===== src/rtl/heavy_part_table_dump.sv =====
// Heavy-part table readout: scans every bank entry once and forwards occupied entries to the report FIFO.
// Optional build macro DUMP_CLEAR_EN: zero each occupied entry as it is read back, making the dump destructive.
module heavy_part_table_dump #(
    parameter int ADDR_W   = 12,
    parameter int DATA_W   = 96,
    parameter int RD_LAT   = 2,
    parameter int MIN_VOTE = 1
) (
    input  logic              clk,
    input  logic              reset,
    input  logic              dump_start,
    output logic              dump_busy,
    output logic              dump_done,
    output logic [ADDR_W:0]   entry_count,
    output logic              ram_rden,
    output logic [ADDR_W-1:0] ram_rdaddr,
    input  logic [DATA_W-1:0] ram_rdvalue,
    output logic              ram_wren,
    output logic [ADDR_W-1:0] ram_wraddr,
    output logic [DATA_W-1:0] ram_wrvalue,
    output logic              entry_out_wr,
    output logic [DATA_W-1:0] entry_out,
    input  logic              entry_out_alf
);

    typedef enum logic [1:0] {
        IDLE  = 2'd0,
        SCAN  = 2'd1,
        DRAIN = 2'd2,
        DONE  = 2'd3
    } state_t;

    state_t            state;
    state_t            state_nxt;
    logic [ADDR_W-1:0] addr;
    logic [RD_LAT-1:0] tag_vld;
    logic              issue;
    logic              start_ok;
    logic              ret_vld;
    logic              occupied;
    logic              emit;

    // Flow control: a read is issued in any SCAN cycle where entry_out_alf is low.
    // The downstream FIFO keeps RD_LAT+1 words free while alf is low, so in-flight
    // reads always drain into it even after alf rises; there is no per-word ready.
    assign issue      = (state == SCAN) && !entry_out_alf;
    assign start_ok   = (state == IDLE) && dump_start;
    assign ram_rden   = issue;
    assign ram_rdaddr = issue ? addr : '0;
    assign dump_busy  = (state != IDLE);
    assign dump_done  = (state == DONE);

    assign ret_vld  = tag_vld[RD_LAT-1];
    assign occupied = ret_vld && (ram_rdvalue != '0);
    assign emit     = occupied && (ram_rdvalue[63:32] >= 32'(MIN_VOTE));

    always_ff @(posedge clk or negedge reset) begin
        if (!reset) begin
            state <= IDLE;
        end else begin
            state <= state_nxt;
        end
    end

    always_comb begin
        state_nxt = state;
        case (state)
            IDLE:  if (dump_start) state_nxt = SCAN;
            SCAN:  if (issue && (&addr)) state_nxt = DRAIN;
            DRAIN: if (tag_vld == '0) state_nxt = DONE;
            DONE:  state_nxt = IDLE;
            default: state_nxt = IDLE;
        endcase
    end

    // addr wraps to 0 after the last issue and is never reissued in DRAIN.
    always_ff @(posedge clk or negedge reset) begin
        if (!reset) begin
            addr <= '0;
        end else if (start_ok) begin
            addr <= '0;
        end else if (issue) begin
            addr <= addr + 1'b1;
        end
    end

    always_ff @(posedge clk or negedge reset) begin
        if (!reset) begin
            tag_vld <= '0;
        end else begin
            for (int i = RD_LAT - 1; i > 0; i--) begin
                tag_vld[i] <= tag_vld[i-1];
            end
            tag_vld[0] <= issue;
        end
    end

    always_ff @(posedge clk or negedge reset) begin
        if (!reset) begin
            entry_out_wr <= 1'b0;
            entry_out    <= '0;
            entry_count  <= '0;
        end else begin
            entry_out_wr <= emit;
            if (emit) begin
                entry_out <= {ram_rdvalue[DATA_W-1:32], 32'd0};
            end
            if (start_ok) begin
                entry_count <= '0;
            end else if (emit) begin
                entry_count <= entry_count + 1'b1;
            end
        end
    end

`ifdef DUMP_CLEAR_EN
    // The address travels with the valid bit so the clear lands on the entry just read.
    logic [ADDR_W-1:0] tag_addr [RD_LAT];

    always_ff @(posedge clk or negedge reset) begin
        if (!reset) begin
            for (int i = 0; i < RD_LAT; i++) begin
                tag_addr[i] <= '0;
            end
        end else begin
            for (int i = RD_LAT - 1; i > 0; i--) begin
                tag_addr[i] <= tag_addr[i-1];
            end
            tag_addr[0] <= addr;
        end
    end

    always_ff @(posedge clk or negedge reset) begin
        if (!reset) begin
            ram_wren   <= 1'b0;
            ram_wraddr <= '0;
        end else begin
            ram_wren <= occupied;
            if (occupied) begin
                ram_wraddr <= tag_addr[RD_LAT-1];
            end
        end
    end

    assign ram_wrvalue = '0;
`else
    assign ram_wren    = 1'b0;
    assign ram_wraddr  = '0;
    assign ram_wrvalue = '0;
`endif

endmodule


===== config.mk =====
export PLATFORM = asap7
export DESIGN_NAME = heavy_part_table_dump
export DESIGN_NICKNAME = d
export VERILOG_FILES = /design/src/rtl/heavy_part_table_dump.sv
export SDC_FILE = /design/constraint.sdc
export NUM_CORES = 1
export LEC_CHECK = 0
export BUFFER_PORTS_ARGS = -buffer_cell BUFx2_ASAP7_75t_R
export CAP_MARGIN = 20
export CORE_ASPECT_RATIO = 0.9
export CORE_MARGIN = 1
export CORE_UTILIZATION = 30
export CORNER = TC
export DETAILED_ROUTE_END_ITERATION = 10
export HOLD_SLACK_MARGIN = 10.0
export PLACE_DENSITY = 0.66
export SLEW_MARGIN = 20
export SYNTH_ARGS = -nofsm -noshare
export SYNTH_HDL_FRONTEND = slang
export SYNTH_SLANG_ARGS = --single-unit
export TNS_END_PERCENT = 30

===== constraint.sdc =====
# times in ps, capacitances in fF
create_clock -name clk -period 270 [get_ports clk]
set_input_delay 0 -clock clk [delete_from_list [all_inputs] [get_ports clk]]
set_output_delay 0 -clock clk [all_outputs]
set_load 10 [all_outputs]

==> metrics.txt, run 1 <==
Req. time, crit path=326 ps; M2 WL=approximately 710 um; Min Hold Slack=approximately 12 ps; Synth Instances=600; period utilization=1.06; CP peak stage delay=around 66 ps; Netlist Area Pre-Place=roughly 76 sq um; WP data arrival=about 340 ps; outcome=finished with violations; relative slew slack=0.467; total track usage=0.0783; Max Slew Vio Count=0; FILL cells=roughly 1,200; final routed DRC violation total=0; Max H-tree Level=3; fin area=about 110 sq um; skew final=5.48 ps; peak ir drop on the vdd network=around 0.0032 V; Root Driver=BUFx4; PwrDens=13,400 mW/mm^2; CP Cell Sequence=OR3x1 > OR5x1 > OR4x1 > XOR2x2 > AND2x2; CTS tree=built; Design Power=~1.5 mW; slowest stage cell, crit path=DFFASRHQNx1; combinational power share=0.528; Clock transition at path regs=about 33 ps; clock sink count=94; crit-path max FO=7; first-pass iteration count of the detailed router=4; DIE HEIGHT=approximately 17 um; Int Power=roughly 770 uW; Yosys cell types=26; pin count of the biggest net entering global routing=47; Fmax=between 3000 and 4000 MHz; switch share=0.480; ys flop type=DFFASRHQNx1; register area=about 36 sq um; Fin Setup TNS=-43.4 ps; M3 WL=1.01 mm; crit end category=register; Switch Pwr=a little over 700 uW; top-level I/O count=334; Avg Vias per Cell=~5.7; clock buffer depth=2; Post-Route WL=around 2.1 mm; ratio of cells with drive above 1 in the final layout=0.473; DR iter-0 viols=160; post-layout util=0.447; Final #Nets=roughly 1,200; Fin. Hold Viols=0; area of the multi-input gates=24.1 sq um; number of global-route vias before repair=between 6,000 and 7,000; core box area=approximately 250 sq um; share of total power in the clock network=0.165; Ant. Diodes=0; min Tclk post-route=approximately 290 ps; Clk Latency, worst-skew pair=67 ps; final setup margin=-15.1 ps; Die ar.=between 300 and 400 sq um; Routed wire per std cell=1.77 um; RSZ-0062 raised after global routing=yes; Hold/Removal Path Class=input pin to async pin; Post-Syn Area per Cell=around 0.13 sq um; Port Buffers=160; fraction of registers with async set/reset=1.00; YS warnings=1; crit path kind=register to register; final number of setup-violating endpoints=11; CTS Buf Count=9; via count=around 6,800; M4 routed WL=between 200 and 300 um; Antenna Nets Post-Route=0; Cell Rows=55; Area Overhead vs Synth=45.7%; Worst setup SP type=register; Sequential Power Share=0.308; first-pass GRT wire length=3.26 mm; Die Wd=around 19 um; GPL Wtd Cong=roughly 0.56; Pleak=around 80 nW; sequential fraction of the synthesis area=0.467; Max-Cap Viols=0; placed cell areas=92.2 sq um; GR Overflow Total=0; Reg2Reg Depth=5; initial core utilization=0.307; DPL Wire Length=around 1.4 mm; failing checks=negative setup slack; Tightest Pin Transition=around 170 ps; #FFs+latches synth=94
## cell usage in the layout (no fill, tap or decap), drive strengths merged, types with 17 or more instances in the layout
| cell | instances |
|---|---|
| OR3 | 80 |
| DFFASRHQN | 94 |
| INV | 87 |
| BUF | 415 |
| OR4 | 18 |
| NOR2 | 20 |
| OA21 | 67 |
| TIEHI | 94 |
| TIELO | 141 |
| OAI21 | 17 |
## state kept, by name (all words and copies together) (netlist names)
register / flops
state: 2
tag_vld: 2
entry_out_wr: 1
entry_out: 64
addr: 12
entry_count: 13
## power by group through the flow
stage               clock network [mW]  logic (mW)  registers (mW)
global route                     0.264       0.806           0.460
detailed placement                   0       0.701           0.468
finish                           0.244       0.783           0.457
global placement                     0       0.699           0.468
CTS                              0.251       0.773           0.457
floorplan                            0       0.549           0.489
## cells in the mapped netlist (3+ instances only)
cell	instances	share of area
OAI21x1	17	0.026
OR4x1	17	0.023
AND3x1	12	0.014
AOI21x1	3	0.0046
AND2x2	3	0.0034
OR2x2	6	0.0069
OR5x1	3	0.0046
BUFx3	5	0.0057
OA21x2	67	0.090
OR3x1	80	0.092
NAND2x1	6	0.0069
BUFx2	166	0.16
NOR2x1	20	0.023
OA211x2	3	0.0046
XOR2x2	3	0.0063
DFFASRHQNx1	94	0.47
INVx1	83	0.048
## critical path: cells and delay by family, from the launching register on
kind / cells / cell delay [ps]
AND/OR/NAND/NOR: 4 / 171
flip-flops: 1 / 66
XOR/XNOR: 1 / 36
## logic make-up (layout without fill, tap and decap cells)
| logic type | Yosys count | after routing | synth area share |
|---|---|---|---|
| xor gates and xnor gates | 4 | 4 | 0.00841 |
| AOI/OAI and AO/OA | 91 | 91 | 0.126 |
| and+or+nand+nor | 153 | 153 | 0.182 |
| other | 2 | 235 | 0.00115 |
| DFF | 94 | 94 | 0.467 |
| buffers and inverters | 256 | 505 | 0.216 |
## final timing paths
path                                      startpoint                        end  slack, ps
worst max-delay path             addr[1]$_DFFE_PN0P_        addr[7]$_DFFE_PN0P_        -15
worst max register to register   addr[1]$_DFFE_PN0P_        addr[7]$_DFFE_PN0P_        -15
max in group asynchronous                      reset  entry_out[34]$_DFFE_PN0P_        209
min in group clk                     ram_rdvalue[35]  entry_out[35]$_DFFE_PN0P_         13
worst min register to register  tag_vld[0]$_DFF_PN0_       tag_vld[1]$_DFF_PN0_         52
worst min-delay path                           reset  entry_out[44]$_DFFE_PN0P_         12
## cell type report
class                           instances  share of cell area
Tie cell                              235              0.0925
Sequential cell                        94               0.321
Multi-Input combinational cell        248               0.217
Tap cell                              110              0.0289
Clock inverter                          7              0.0123
Timing Repair Buffer                  406               0.287
Clock buffer                            9             0.00826
Inverter                               83              0.0330
## metal layers
layer,global-route usage,up-vias,share of wire
M1,-,2504,-
M2,0.166,3502,0.34
M3,0.156,599,0.48
M4,0.0326,193,0.12
M5,0.0304,0,0.062
M6,0,0,0
M7,0,-,0
## per-stage QoR
step,std cells,setup WS [ps]
after detailed placement,966,-11.7
after global routing,1192,-17.6
after global placement,966,-11.1
after floorplan,833,-20.6
final,1192,-15.1
after CTS,1186,-15.5
## what timing repair did
action / 4_1_cts / 5_1_grt
resized for setup: 44 / 5
endpoints found under the setup margin: 19 / 23
setup buffers: 4 / 3
cloned: 1 / 0
pin swaps: 6 / 7
hold endpoints to repair: 172 / 2
hold buffers: 199 / 3
No activity file was read; power rests on OpenSTA's default activity.
==> inputs of run 2 (changes only) <==
- SKIP_CTS_REPAIR_TIMING: default -> 1
- TNS_END_PERCENT: 30 -> 1
==> run 2 against run 1 <==
- the run ends with negative hold slack, negative setup slack unresolved
- global-route usage shrank 1.0 points
- highest routed layer unchanged
- non-clock buffer count down 11
- clock-buffer cell count is the same
- first-iteration DRC count down 13%
- utilization down 0.44 points
==> metrics.txt, run 2 (same netlist as run 1, synthesis figures left out) <==
switch share=0.482 (+0.00219); Req. time, crit path=334 ps (+8 ps); Root Driver=BUFx4; first-pass GRT wire length=2.81 mm (-14%); ratio of cells with drive above 1 in the final layout=0.469 (-0.00448); post-layout util=0.443 (-0.00440); CTS Buf Count=9 (unchanged); first-pass iteration count of the detailed router=4 (unchanged); Port Buffers=160 (unchanged); Min Hold Slack=-20.8 ps (-32.8 ps); max reg flops=64 (unchanged); Die ar.=322 sq um (unchanged); r2r endpoint=state[0]$_DFFE_PN0P_; Antenna Nets Post-Route=0 (unchanged); Int Power=763 uW (-1.1%); Max-Cap Viols=0 (unchanged); Cell Rows=55 (unchanged); final routed DRC violation total=0 (unchanged); relative slew slack=0.458 (-0.00860); most common cell after layout, fill and taps aside=BUFx2; Post-Layout Cell Count=1,181 (-0.92%); PwrDens=13,400 mW/mm^2 (+0.31%); fin area=110 sq um (-0.98%); Final #Nets=1,166 (-0.93%); Sequential Power Share=0.310 (+0.002); Largest Register=entry_out; Ant. Diodes=0 (unchanged); GPL Wtd Cong=0.557 (unchanged); clock sink count=94 (unchanged); final number of setup-violating endpoints=19 (+8); GRT M3 Usage=0.122 (-0.0333); top-level I/O count=334 (unchanged); Clk Latency, worst-skew pair=67 ps (about the same); Max H-tree Level=3 (unchanged); Critical Path Source=addr[1]$_DFFE_PN0P_; GRT busiest layer=M2; Avg Vias per Cell=5.77 (+1.1%); Top Registers=entry_out (64), entry_count (13), addr (12); FILL cells=1,175 (+1.2%); Routed wire per std cell=1.78 um (+0.98%); Hold/Removal Path Class=input pin to register; Clock transition at path regs=32 ps (about the same); clock buffer depth=2 (unchanged); Reg2Reg Setup Slack=-14 ps (about the same); period utilization=1.05 (-0.00386); Area Overhead vs Synth=44.3%; Tightest Pin Transition=173 ps (+2.75 ps); placed cell areas=92.2 sq um (unchanged); number of global-route vias before repair=5,277 (-19%); Post-Route WL=2.11 mm (about the same); crit end category=register; Fin Setup TNS=-86.6 ps (-43.2 ps); global routing usage on M4=0.0313 (-0.00131); RSZ-0062 raised after global routing=yes; combinational power share=0.524 (-0.004); failing checks=negative hold slack, negative setup slack; crit path kind=register to register; CTS tree=built; core box area=249 sq um (unchanged); Fmax=3520 MHz (+0.37%); Switch Pwr=711 uW (-0.22%); skew final=5.20 ps (-0.283 ps); commonest non-fill, non-tap cells in the layout=BUFx2, TIELOx1, DFFASRHQNx1, TIEHIx1, INVx1; DIE HEIGHT=17.1 um (unchanged); pin count of the biggest net entering global routing=47 (unchanged); # placed instances=966 (unchanged); Die Wd=18.8 um (unchanged); initial core utilization=0.307 (unchanged); Pleak=78.2 nW (-2.1%); crit-path max FO=7 (unchanged); WP data arrival=349 ps (+7 ps); GR Util M2=0.156 (-0.00962); outcome=finished with violations; DR iter-0 viols=140 (-13%); total track usage=0.0682 (-0.0101); min Tclk post-route=284 ps (-1.04 ps); Fin. Hold Viols=1 (+1); share of total power in the clock network=0.166 (about the same); Reg2Reg Depth=5 (unchanged); GR Overflow Total=0 (unchanged); Worst setup SP type=register; DPL Wire Length=1.44 mm (unchanged); min-delay src=ram_rdvalue[46]; Max Slew Vio Count=0 (unchanged); peak ir drop on the vdd network=0.00342 V (+5.9%); via count=6,809 (+0.16%); reg2reg start=addr[1]$_DFFE_PN0P_; final setup margin=-14.1 ps (+1.04 ps); Critical Path End=state[0]$_DFFE_PN0P_
[run 2: cell count changes in the layout (fill, tap and decap cells not counted), sizes merged]
cell  before  now
BUF      415  404
[run 2: how the worst min path moves through the flow]
stage                           endpoint  slack (ps)  depth (start not counted)
4_1_cts              addr[6]$_DFFE_PN0P_         -56                          1
6_report       entry_out[46]$_DFFE_PN0P_         -21                          3
5_1_grt        entry_out[46]$_DFFE_PN0P_         -25                          3
3_3_place_gp         addr[6]$_DFFE_PN0P_          24                          1
2_1_floorplan        addr[0]$_DFFE_PN0P_         -21                          0
3_5_place_dp         addr[6]$_DFFE_PN0P_          24                          1
[run 2: worst max-delay path, stage by stage, from the launching register on]
cell and delay, ps:
DFFASRHQNx1 66, OR3x1 36, OR5x2 69, OR5x2 64, OA21x2 22, AO21x2 23
[run 2: final cells by class]
cell class              count  area, sq um  share of cell area
clock inverters             7         1.37              0.0125
inverters                  83         3.65              0.0331
tie cells                 235         10.3              0.0934
multi-input cells         248         24.1               0.219
flip-flops and latches     94         35.6               0.324
clock buffers               9        0.919             0.00834
well taps                 110         3.21              0.0291
repair buffers            395         30.9               0.281
[run 2: per-stage QoR]
step           total power, mW  setup WS (ps)
2_1_floorplan             1.04          -20.6
3_3_place_gp              1.17          -11.1
3_5_place_dp              1.17          -11.7
4_1_cts                   1.41          -36.5
5_1_grt                   1.52          -18.4
6_report                  1.47          -14.1
[run 2: per-layer routing]
metal	vias up	routed length, um	part of all wire
M7	-	0	0
M6	0	0	0
M5	0	127	0.060
M4	197	234	0.11
M3	614	1010	0.48
M2	3516	732	0.35
M1	2482	-	-
[run 2: power groups by stage]
stage / Sequential [mW] / Combinational [mW] / Clock (mW)
floorplan: 0.489 / 0.549 / 0
global placement: 0.468 / 0.699 / 0
detailed placement: 0.468 / 0.701 / 0
CTS: 0.457 / 0.702 / 0.251
global route: 0.460 / 0.795 / 0.263
finish: 0.457 / 0.773 / 0.244
==> inputs of run 3 (changes only) <==
==> constraint.sdc (replaced) <==
# times in ps, capacitances in fF
create_clock -name clk -period 270 [get_ports clk]
set_input_delay 13.5 -clock clk [delete_from_list [all_inputs] [get_ports clk]]
set_output_delay 13.5 -clock clk [all_outputs]
set_load 10 [all_outputs]
==> run 3 against run 2 <==
- the flow finishes with violations (negative setup slack)
- sequential power hardly changed
- die area stayed put
- first-iteration DRC count is 7.9% higher
- wire length is 4.9% lower
- clock skew is 0.83 ps lower
- clock-buffer cell count is 1 higher
- critical path type unchanged
- register-to-register slack better by 9.6 ps
- non-clock buffer count is 63 lower
==> metrics.txt, run 3 (same netlist as run 1, synthesis figures left out) <==
Post-Route WL=2.00 mm (-4.9%); relative slew slack=0.630 (+0.171); final number of setup-violating endpoints=11 (-8); Tightest Pin Transition=119 ps (-54.8 ps); crit-path max FO=6 (-1); largest delay contributor family on the critical path=simple AND/OR/NAND/NOR gates; PwrDens=13,900 mW/mm^2 (+3.5%); max reg flops=64 (unchanged); most common cell after layout, fill and taps aside=BUFx2; period utilization=1.02 (-0.0354); GR Overflow Total=0 (unchanged); reg2reg start=addr[1]$_DFFE_PN0P_; initial core utilization=0.307 (unchanged); core box area=249 sq um (unchanged); RSZ-0062 raised after global routing=yes; Max Slew Vio Count=0 (unchanged); Fin. Hold Viols=0 (-1); CP Cell Sequence=OR3x1 > OR5x1 > OR4x1 > XOR2x2 > AND2x2; min Tclk post-route=274 ps (-9.56 ps); DPL Wire Length=1.42 mm (-1.5%); final setup margin=-4.49 ps (+9.56 ps); outcome=finished with violations; Ant. Diodes=0 (unchanged); number of global-route vias before repair=5,283 (+0.11%); clock buffer depth=2 (unchanged); CTS Buf Count=9 (unchanged); Fmax=3640 MHz (+3.5%); combinational power share=0.516 (-0.008); Avg Vias per Cell=5.76 (about the same); Req. time, crit path=324 ps (-10 ps); switch share=0.478 (-0.00457); Critical Path End=addr[7]$_DFFE_PN0P_; Largest Register=entry_out; register area=35.6 sq um (unchanged); total track usage=0.0668 (-0.00141); GPL Wtd Cong=0.548 (-1.6%); area of the multi-input gates=24.1 sq um (about the same); FILL cells=1,225 (+4.3%); Final #Nets=1,103 (-5.4%); Clk Latency, worst-skew pair=67 ps (about the same); Critical Path Source=addr[1]$_DFFE_PN0P_; Reg2Reg Depth=5 (unchanged); peak ir drop on the vdd network=0.00339 V (-0.82%); post-layout util=0.423 (-0.0202); slowest stage cell, crit path=DFFASRHQNx1; Area Overhead vs Synth=37.7%; ratio of cells with drive above 1 in the final layout=0.436 (-0.0332); Buf/Inv on CP=0 (unchanged); Pleak=72.7 nW (-7.1%); Die ar.=322 sq um (unchanged); r2r endpoint=addr[7]$_DFFE_PN0P_; Root Driver=BUFx4; share of total power in the clock network=0.170 (+0.004); crit end category=register; Fin Setup TNS=-16.1 ps (+70.5 ps); DIE HEIGHT=17.1 um (unchanged); Cell Rows=55 (unchanged); DR iter-0 viols=151 (+7.9%); Sequential Power Share=0.314 (+0.004); CTS tree=built; Reg2Reg Setup Slack=-4 ps (+10 ps); Int Power=760 uW (-0.34%); final routed DRC violation total=0 (unchanged); crit path kind=register to register; via count=6,442 (-5.4%); Worst setup SP type=register; Antenna Nets Post-Route=0 (unchanged); Top Registers=entry_out (64), entry_count (13), addr (12); Die Wd=18.8 um (unchanged); WP data arrival=329 ps (-20 ps); Crit path depth=5 (unchanged); commonest non-fill, non-tap cells in the layout=BUFx2, TIELOx1, DFFASRHQNx1, TIEHIx1, INVx1; Clock transition at path regs=30 ps (-2 ps); Switch Pwr=696 uW (-2.2%); top-level I/O count=334 (unchanged); Port Buffers=160 (unchanged); skew final=4.36 ps (-0.834 ps); pin count of the biggest net entering global routing=57 (+21%); Routed wire per std cell=1.79 um (+0.42%); CP peak stage delay=65 ps (-4 ps); Hold/Removal Path Class=input pin to async pin; first-pass iteration count of the detailed router=4 (unchanged); failing checks=negative setup slack; Max-Cap Viols=0 (unchanged); clock sink count=94 (unchanged); Max H-tree Level=3 (unchanged); first-pass GRT wire length=2.77 mm (-1.4%)
==> run 3: power groups by stage <==
stage               sequential (mW)  combinational (mW)  clock (mW)
finish                        0.457               0.752       0.247
global route                  0.461               0.775       0.268
CTS                           0.457               0.699       0.254
detailed placement            0.468               0.697           0
global placement              0.467               0.697           0
floorplan                     0.489               0.549           0
==> run 3: routing by layer <==
layer,global-route usage,routed length (um),vias to the layer above
M6,0,0,0
M1,-,-,2356
M2,0.154,733,3325
M3,0.119,915,569
M7,0,0,-
M4,0.0301,231,192
M5,0.0280,122,0
==> run 3: layout make-up <==
type | count | share of cell area
Sequential cell | 94 | 0.339
Timing Repair Buffer | 332 | 0.249
Multi-Input combinational cell | 248 | 0.230
Tie cell | 235 | 0.0978
Inverter | 83 | 0.0348
Tap cell | 110 | 0.0305
Clock buffer | 10 | 0.0107
Clock inverter | 6 | 0.00791
==> run 3: worst min path at each step <==
stage,slack (ps),to,startpoint
after floorplan,-8,addr[0]$_DFFE_PN0P_,reset
after global placement,28,addr[5]$_DFFE_PN0P_,reset
after detailed placement,26,addr[5]$_DFFE_PN0P_,reset
after CTS,-52,addr[5]$_DFFE_PN0P_,reset
after global routing,11,entry_count[9]$_DFFE_PN0P_,reset
final,12,entry_count[9]$_DFFE_PN0P_,reset
==> run 3: per-stage QoR <==
step	hold WS, ps	instances	power, mW	setup slack [ps]	instance area [sq um]
after global routing	10.6	1118	1.50	-12.7	105
after CTS	-52.0	979	1.41	-56.9	93.9
final	11.8	1118	1.46	-4.49	105
after global placement	27.8	963	1.16	-7.48	91.9
after floorplan	-7.66	833	1.04	-20.6	86.5
after detailed placement	26.4	963	1.17	-8.84	91.9
==> run 3: worst reg2reg max path: stages, from the launching register on <==
cell         delay, ps
DFFASRHQNx1         65
OR3x1               36
OR5x1               58
OR4x1               48
XOR2x2              36
AND2x2              19
